## src/rtl/player_move_ctrl.sv

```systemverilog
// Tile-grid sprite mover: queries the map for the target tile, then walks 32 pixels at STEP_DIV clocks per pixel.
// Optional build macro PLAYER_GOAL_EN adds a one-cycle goal pulse on arrival at a tile of type 3'b011.
module player_move_ctrl #(
  parameter int          START_ROW = 1,
  parameter int          START_COL = 1,
  parameter int          STEP_DIV  = 64,
  parameter logic [2:0]  WALL_TYPE = 3'b010
) (
  input  logic       clk,
  input  logic       rst,
  input  logic       btn_up,
  input  logic       btn_down,
  input  logic       btn_left,
  input  logic       btn_right,
  output logic       tq_valid,
  output logic [3:0] tq_row,
  output logic [4:0] tq_col,
  input  logic       tq_ready,
  input  logic [2:0] tq_type,
  output logic [9:0] pos_r,
  output logic [9:0] pos_c,
  output logic [2:0] move_stat,
  output logic       anim_frame,
  output logic       busy,
  output logic       goal
);

  // state | meaning
  // IDLE  | waiting for a button, tile position stable
  // QUERY | tq_valid high, waiting for the map answer
  // WALK  | stepping one pixel every STEP_DIV clocks, 32 steps
  localparam logic [1:0] S_IDLE  = 2'd0;
  localparam logic [1:0] S_QUERY = 2'd1;
  localparam logic [1:0] S_WALK  = 2'd2;

  localparam logic [2:0] DIR_STOP  = 3'd0;
  localparam logic [2:0] DIR_DOWN  = 3'd1;
  localparam logic [2:0] DIR_UP    = 3'd2;
  localparam logic [2:0] DIR_LEFT  = 3'd3;
  localparam logic [2:0] DIR_RIGHT = 3'd4;

  localparam logic [9:0] DIV_LAST = 10'(STEP_DIV - 1);

  logic [1:0] state;
  logic [2:0] dir;
  logic [3:0] tile_row, q_row, tgt_row;
  logic [4:0] tile_col, q_col, tgt_col;
  logic [9:0] div_cnt;
  logic [4:0] step_cnt;
  logic [2:0] req_dir;
  logic       tgt_ok;
  logic       step_tick;
  logic       walk_done;

  always_comb begin
    req_dir = DIR_STOP;
    if (btn_up)         req_dir = DIR_UP;
    else if (btn_down)  req_dir = DIR_DOWN;
    else if (btn_left)  req_dir = DIR_LEFT;
    else if (btn_right) req_dir = DIR_RIGHT;
  end

  // Off-grid targets are rejected here so no query is ever issued for them.
  always_comb begin
    tgt_row = tile_row;
    tgt_col = tile_col;
    tgt_ok  = 1'b0;
    case (req_dir)
      DIR_UP: begin
        tgt_row = tile_row - 4'd1;
        tgt_ok  = (tile_row != 4'd0);
      end
      DIR_DOWN: begin
        tgt_row = tile_row + 4'd1;
        tgt_ok  = (tile_row != 4'd9);
      end
      DIR_LEFT: begin
        tgt_col = tile_col - 5'd1;
        tgt_ok  = (tile_col != 5'd0);
      end
      DIR_RIGHT: begin
        tgt_col = tile_col + 5'd1;
        tgt_ok  = (tile_col != 5'd19);
      end
      default: tgt_ok = 1'b0;
    endcase
  end

  assign step_tick = (state == S_WALK) && (div_cnt == DIV_LAST);
  assign walk_done = step_tick && (step_cnt == 5'd31);

  always_ff @(posedge clk or negedge rst) begin
    if (!rst) begin
      state    <= S_IDLE;
      dir      <= DIR_STOP;
      tile_row <= 4'(START_ROW);
      tile_col <= 5'(START_COL);
      q_row    <= 4'(START_ROW);
      q_col    <= 5'(START_COL);
      div_cnt  <= '0;
      step_cnt <= '0;
    end else begin
      case (state)
        S_IDLE: begin
          if (tgt_ok) begin
            state <= S_QUERY;
            dir   <= req_dir;
            q_row <= tgt_row;
            q_col <= tgt_col;
          end
        end
        S_QUERY: begin
          if (tq_ready) begin
            div_cnt  <= '0;
            step_cnt <= '0;
            state    <= (tq_type == WALL_TYPE) ? S_IDLE : S_WALK;
          end
        end
        S_WALK: begin
          if (step_tick) begin
            div_cnt  <= '0;
            step_cnt <= step_cnt + 5'd1;
            if (walk_done) begin
              state    <= S_IDLE;
              tile_row <= q_row;
              tile_col <= q_col;
            end
          end else begin
            div_cnt <= div_cnt + 10'd1;
          end
        end
        default: state <= S_IDLE;
      endcase
    end
  end

  logic [9:0] base_r, base_c, offs;
  assign base_r = {1'b0, tile_row, 5'b0};
  assign base_c = {tile_col, 5'b0};
  assign offs   = {5'b0, step_cnt};

  always_comb begin
    pos_r = base_r;
    pos_c = base_c;
    if (state == S_WALK) begin
      case (dir)
        DIR_DOWN:  pos_r = base_r + offs;
        DIR_UP:    pos_r = base_r - offs;
        DIR_RIGHT: pos_c = base_c + offs;
        DIR_LEFT:  pos_c = base_c - offs;
        default:   pos_r = base_r;
      endcase
    end
  end

  assign tq_valid   = (state == S_QUERY);
  assign tq_row     = q_row;
  assign tq_col     = q_col;
  assign busy       = (state != S_IDLE);
  assign move_stat  = busy ? dir : DIR_STOP;
  assign anim_frame = (state == S_WALK) & step_cnt[3];

`ifdef PLAYER_GOAL_EN
  logic [2:0] type_q;
  logic       goal_q;

  // Registered so the pulse lands in the first IDLE cycle after the walk.
  always_ff @(posedge clk or negedge rst) begin
    if (!rst) begin
      type_q <= '0;
      goal_q <= 1'b0;
    end else begin
      if (state == S_QUERY && tq_ready) type_q <= tq_type;
      goal_q <= walk_done && (type_q == 3'b011);
    end
  end

  assign goal = goal_q;
`else
  assign goal = 1'b0;
`endif

endmodule
```

## config.mk

```make
export PLATFORM = ihp-sg13g2
export DESIGN_NAME = player_move_ctrl
export DESIGN_NICKNAME = d
export VERILOG_FILES = /design/src/rtl/player_move_ctrl.sv
export SDC_FILE = /design/constraint.sdc
export NUM_CORES = 1
export LEC_CHECK = 0
export BUFFER_PORTS_ARGS = -buffer_cell sg13g2_buf_2
export CAP_MARGIN = 20
export CORE_MARGIN = 18
export CORE_UTILIZATION = 40
export CTS_CLUSTER_SIZE = 5
export DETAILED_ROUTE_END_ITERATION = 12
export GPL_ROUTABILITY_DRIVEN = 1
export SLEW_MARGIN = 20
export SYNTH_ARGS = -nofsm -noshare
export SYNTH_HDL_FRONTEND = slang
export SYNTH_SLANG_ARGS = --single-unit
```

## constraint.sdc

```tcl
create_clock -name clk -period 2.9 [get_ports clk]
set_input_delay 0.145 -clock clk [delete_from_list [all_inputs] [get_ports clk]]
set_output_delay 0.145 -clock clk [all_outputs]
set_load 0.01 [all_outputs]
```

==> impl_results.md <==
- Worst hold slack: 0.141 ns
- Peak VDD IR: 4160 uV
- Most frequent cells in the layout: buf_2 (44), dfrbpq_1 (38), nor2_1 (33)
- Synth unique cells: 37
- Gr usage total: 6.04%
- Area of the multi-input gates: 2380 um2
- Synth top area cells: dfrbpq_1 (41%), mux2_1 (8.0%), nor2_1 (5.3%), o21ai_1 (4.8%), xnor2_1 (4.2%)
- Vias in the first global route: 2273
- Worst endpoint data arrival time: 1.51 ns
- Synthesis Warnings: 1
- Fill count: 677
- Worst EP required: 2.76 ns
- Core area: 10800 um2
- Tap cells: 0
- Initial Utilization: 41.9%
- Worst Setup End Kind: primary output
- R2R Setup Slk: 1.26 ns
- Hold buffers post-CTS: 0
- I/O pin count: 46
- Drt wl/cell: 24.3 um
- Die Ht: 142 um
- Detail Route Antenna Nets: 0
- Syn Inst Count: 288
- Clock Sinks: 38
- Reg area: 1860 um2
- GP Congestion: 0.468
- Worst rel slew slack: 84.9%
- Die ar.: 20200 um2
- Yosys reg bits: 38
- Layout Area Growth over Synthesis: 10.4%
- Pins Over Slew Limit: 0
- Post-synthesis net count: 298
- Antenna diodes: 0
- Fin area: 4980 um2
- Period utilization: 56.9%
- CTS Buf Count: 9
- Drt pass-1 iters: 6
- First-pass GRT wire length: 13700 um
- Placement-stage cell area: 4840 um2
- Port Buffers: 44
- Largest net degree at the start of global routing: 9
- Synthesized area per cell: 15.7 um2
- Detailed-placement wirelength estimate: 6480 um
- Overall power: 1.45 mW
- Final WL: 8440 um
- Clk slew on worst S/H paths: 0.04 ns
- Share of the synthesized area in the top cell type: 41.3%
- Crit Path Max Fanout: 7
- Post-DR vias/cell: 6.30
- DRT iter0 DRCs: 156
- Crit-path cells: buf_1, nand3b_1, nor2_1, nand3b_1, nor3_1, xor2_1, buf_2
- Top_reg_cell synth: dfrbpq_1
- Sequential area share after synthesis: 41.3%
- Setup Buffers After CTS: 0
- Outcome: finished clean
- Cell Pwr Density: 291 nW/um2
- Max Cap Violations: 0
- Setup CP Type: flop to primary output
- RSZ-0062 raised after global routing: false
- Final Hold Fails: 0
- H-tree levels: 3
- CP dominant cell by count: nand3b_1
- DRC errors left: 0
- Die width: 142 um
- Final setup fails: 0
- CP peak stage delay: 0.24 ns
- Share of cells above drive strength 1: 19.0%
- Metal3 wire length: 3770 um
- Worst path slowest cell: nand3b_1
- DR WL Metal4: 192 um
- Placed cells: 336
- Fmax: 0.606 GHz
- GR Overflow Total: 0
- Synth area leader: dfrbpq_1
- Worst-margin pin slew: 0.378 ns
- Commonest non-fill, non-tap cell in the layout: buf_2
- Setup TNS: 0 ns
- Fin crit period: 1.65 ns
- Worst Skew: 0.00609 ns
- Startpoint types: flop
- Nets: 357
- Final Non-Filler Cells: 347
- Post-CTS Resized: 0
- Hold Crit Class: input pin to flop
- CTS tree: built
- Mapped cell area: 4510 um2
- Antenna violations before repair: 0
- Clock Tree Buf Depth: 2
- Clk Tree Root Cell: buf_4
- Max-fanout violation count: 0
- P_leak: 378 nW
- Row Count: 27
- Detailed-route via count: 2185
- DRT Metal2 WL: 4480 um
- Clk Latency, worst-skew pair: 0.23 ns
==> registers in the layout, indices dropped and copies added (netlist names) <==
register and count:
tile_row 4, step_cnt 5, dir 3, tq_row 4, state 2, tile_col 5
div_cnt 10, tq_col 5
==> area by class of cell <==
type | instances | share of cell area, %
Inverter | 13 | 1.42
Timing Repair Buffer | 61 | 10.5
Clock inverter | 2 | 0.218
Multi-Input combinational cell | 223 | 47.7
Tie cell | 1 | 0.146
Sequential cell | 38 | 37.4
Clock buffer | 9 | 2.62
==> cells by family (layout without fill, tap and decap cells) <==
kind of cell	Yosys count	after routing	share of synthesized area [%]
DFF	38	38	41.3
buffers and inverters	26	85	5.87
other	1	1	0.161
xor gates and xnor gates	19	19	6.11
muxes	20	20	8.04
and+or+nand+nor	127	127	25.7
AOI/OAI and AO/OA	57	57	12.8
==> path summary, 6_finish.rpt <==
path,start,end,cells after the start
min reg2reg,tq_col[3]$_DFFE_PN0P_,tile_col[3]$_DFFE_PN0P_,2
max reg2reg,div_cnt[0]$_DFFE_PN0P_,tile_row[0]$_DFFE_PN1P_,5
max in group asynchronous,rst,tq_row[0]$_DFFE_PN1P_,3
min in group asynchronous,rst,div_cnt[5]$_DFFE_PN0P_,1
min,tq_ready,state[0]$_DFFE_PN0P_,3
max,dir[1]$_DFFE_PN0P_,pos_c[9],7
==> power breakdown <==
group	internal (mW)	switching, mW
Combinational	0.160	0.223
Sequential	0.794	0.0383
Clock	0.116	0.119
Total	1.07	0.381
==> Yosys cell counts (all sizes together), types with 2 or more instances <==
| cell type | n |
|---|---|
| nand2b | 12 |
| dfrbpq | 38 |
| xnor2 | 13 |
| nor3 | 13 |
| nand4 | 2 |
| nand2 | 25 |
| a22oi | 12 |
| and3 | 2 |
| xor2 | 6 |
| nor2 | 35 |
| and2 | 6 |
| o21ai | 24 |
| or4 | 4 |
| nand3b | 4 |
| nand3 | 4 |
| inv | 13 |
| buf | 13 |
| or2 | 2 |
| a21oi | 14 |
| a21o | 2 |
| nor4 | 5 |
| nor2b | 12 |
| mux2 | 20 |
| a221oi | 5 |
==> through the flow <==
stage	utilization (%)	setup WS, ns
after floorplan	-	1.77
after global placement	44.9	1.33
after detailed placement	44.9	1.24
after CTS	46.2	1.21
after global routing	46.2	1.00
final	46.2	1.25
==> routing by layer <==
layer	GRT usage (%)	share of wire, %
Metal5	0	0
Metal4	0.0694	2.3
Metal3	9.20	45
Metal2	15.7	53
==> worst max-delay path: cells and delay by family (launching register included) <==
| family | cells | cell delay [ns] |
|---|---|---|
| simple gates | 4 | 0.72 |
| buf+inv | 2 | 0.24 |
| flops | 1 | 0.20 |
| xor+xnor | 1 | 0.13 |
Note: power is estimated with default switching activity, not from simulation.
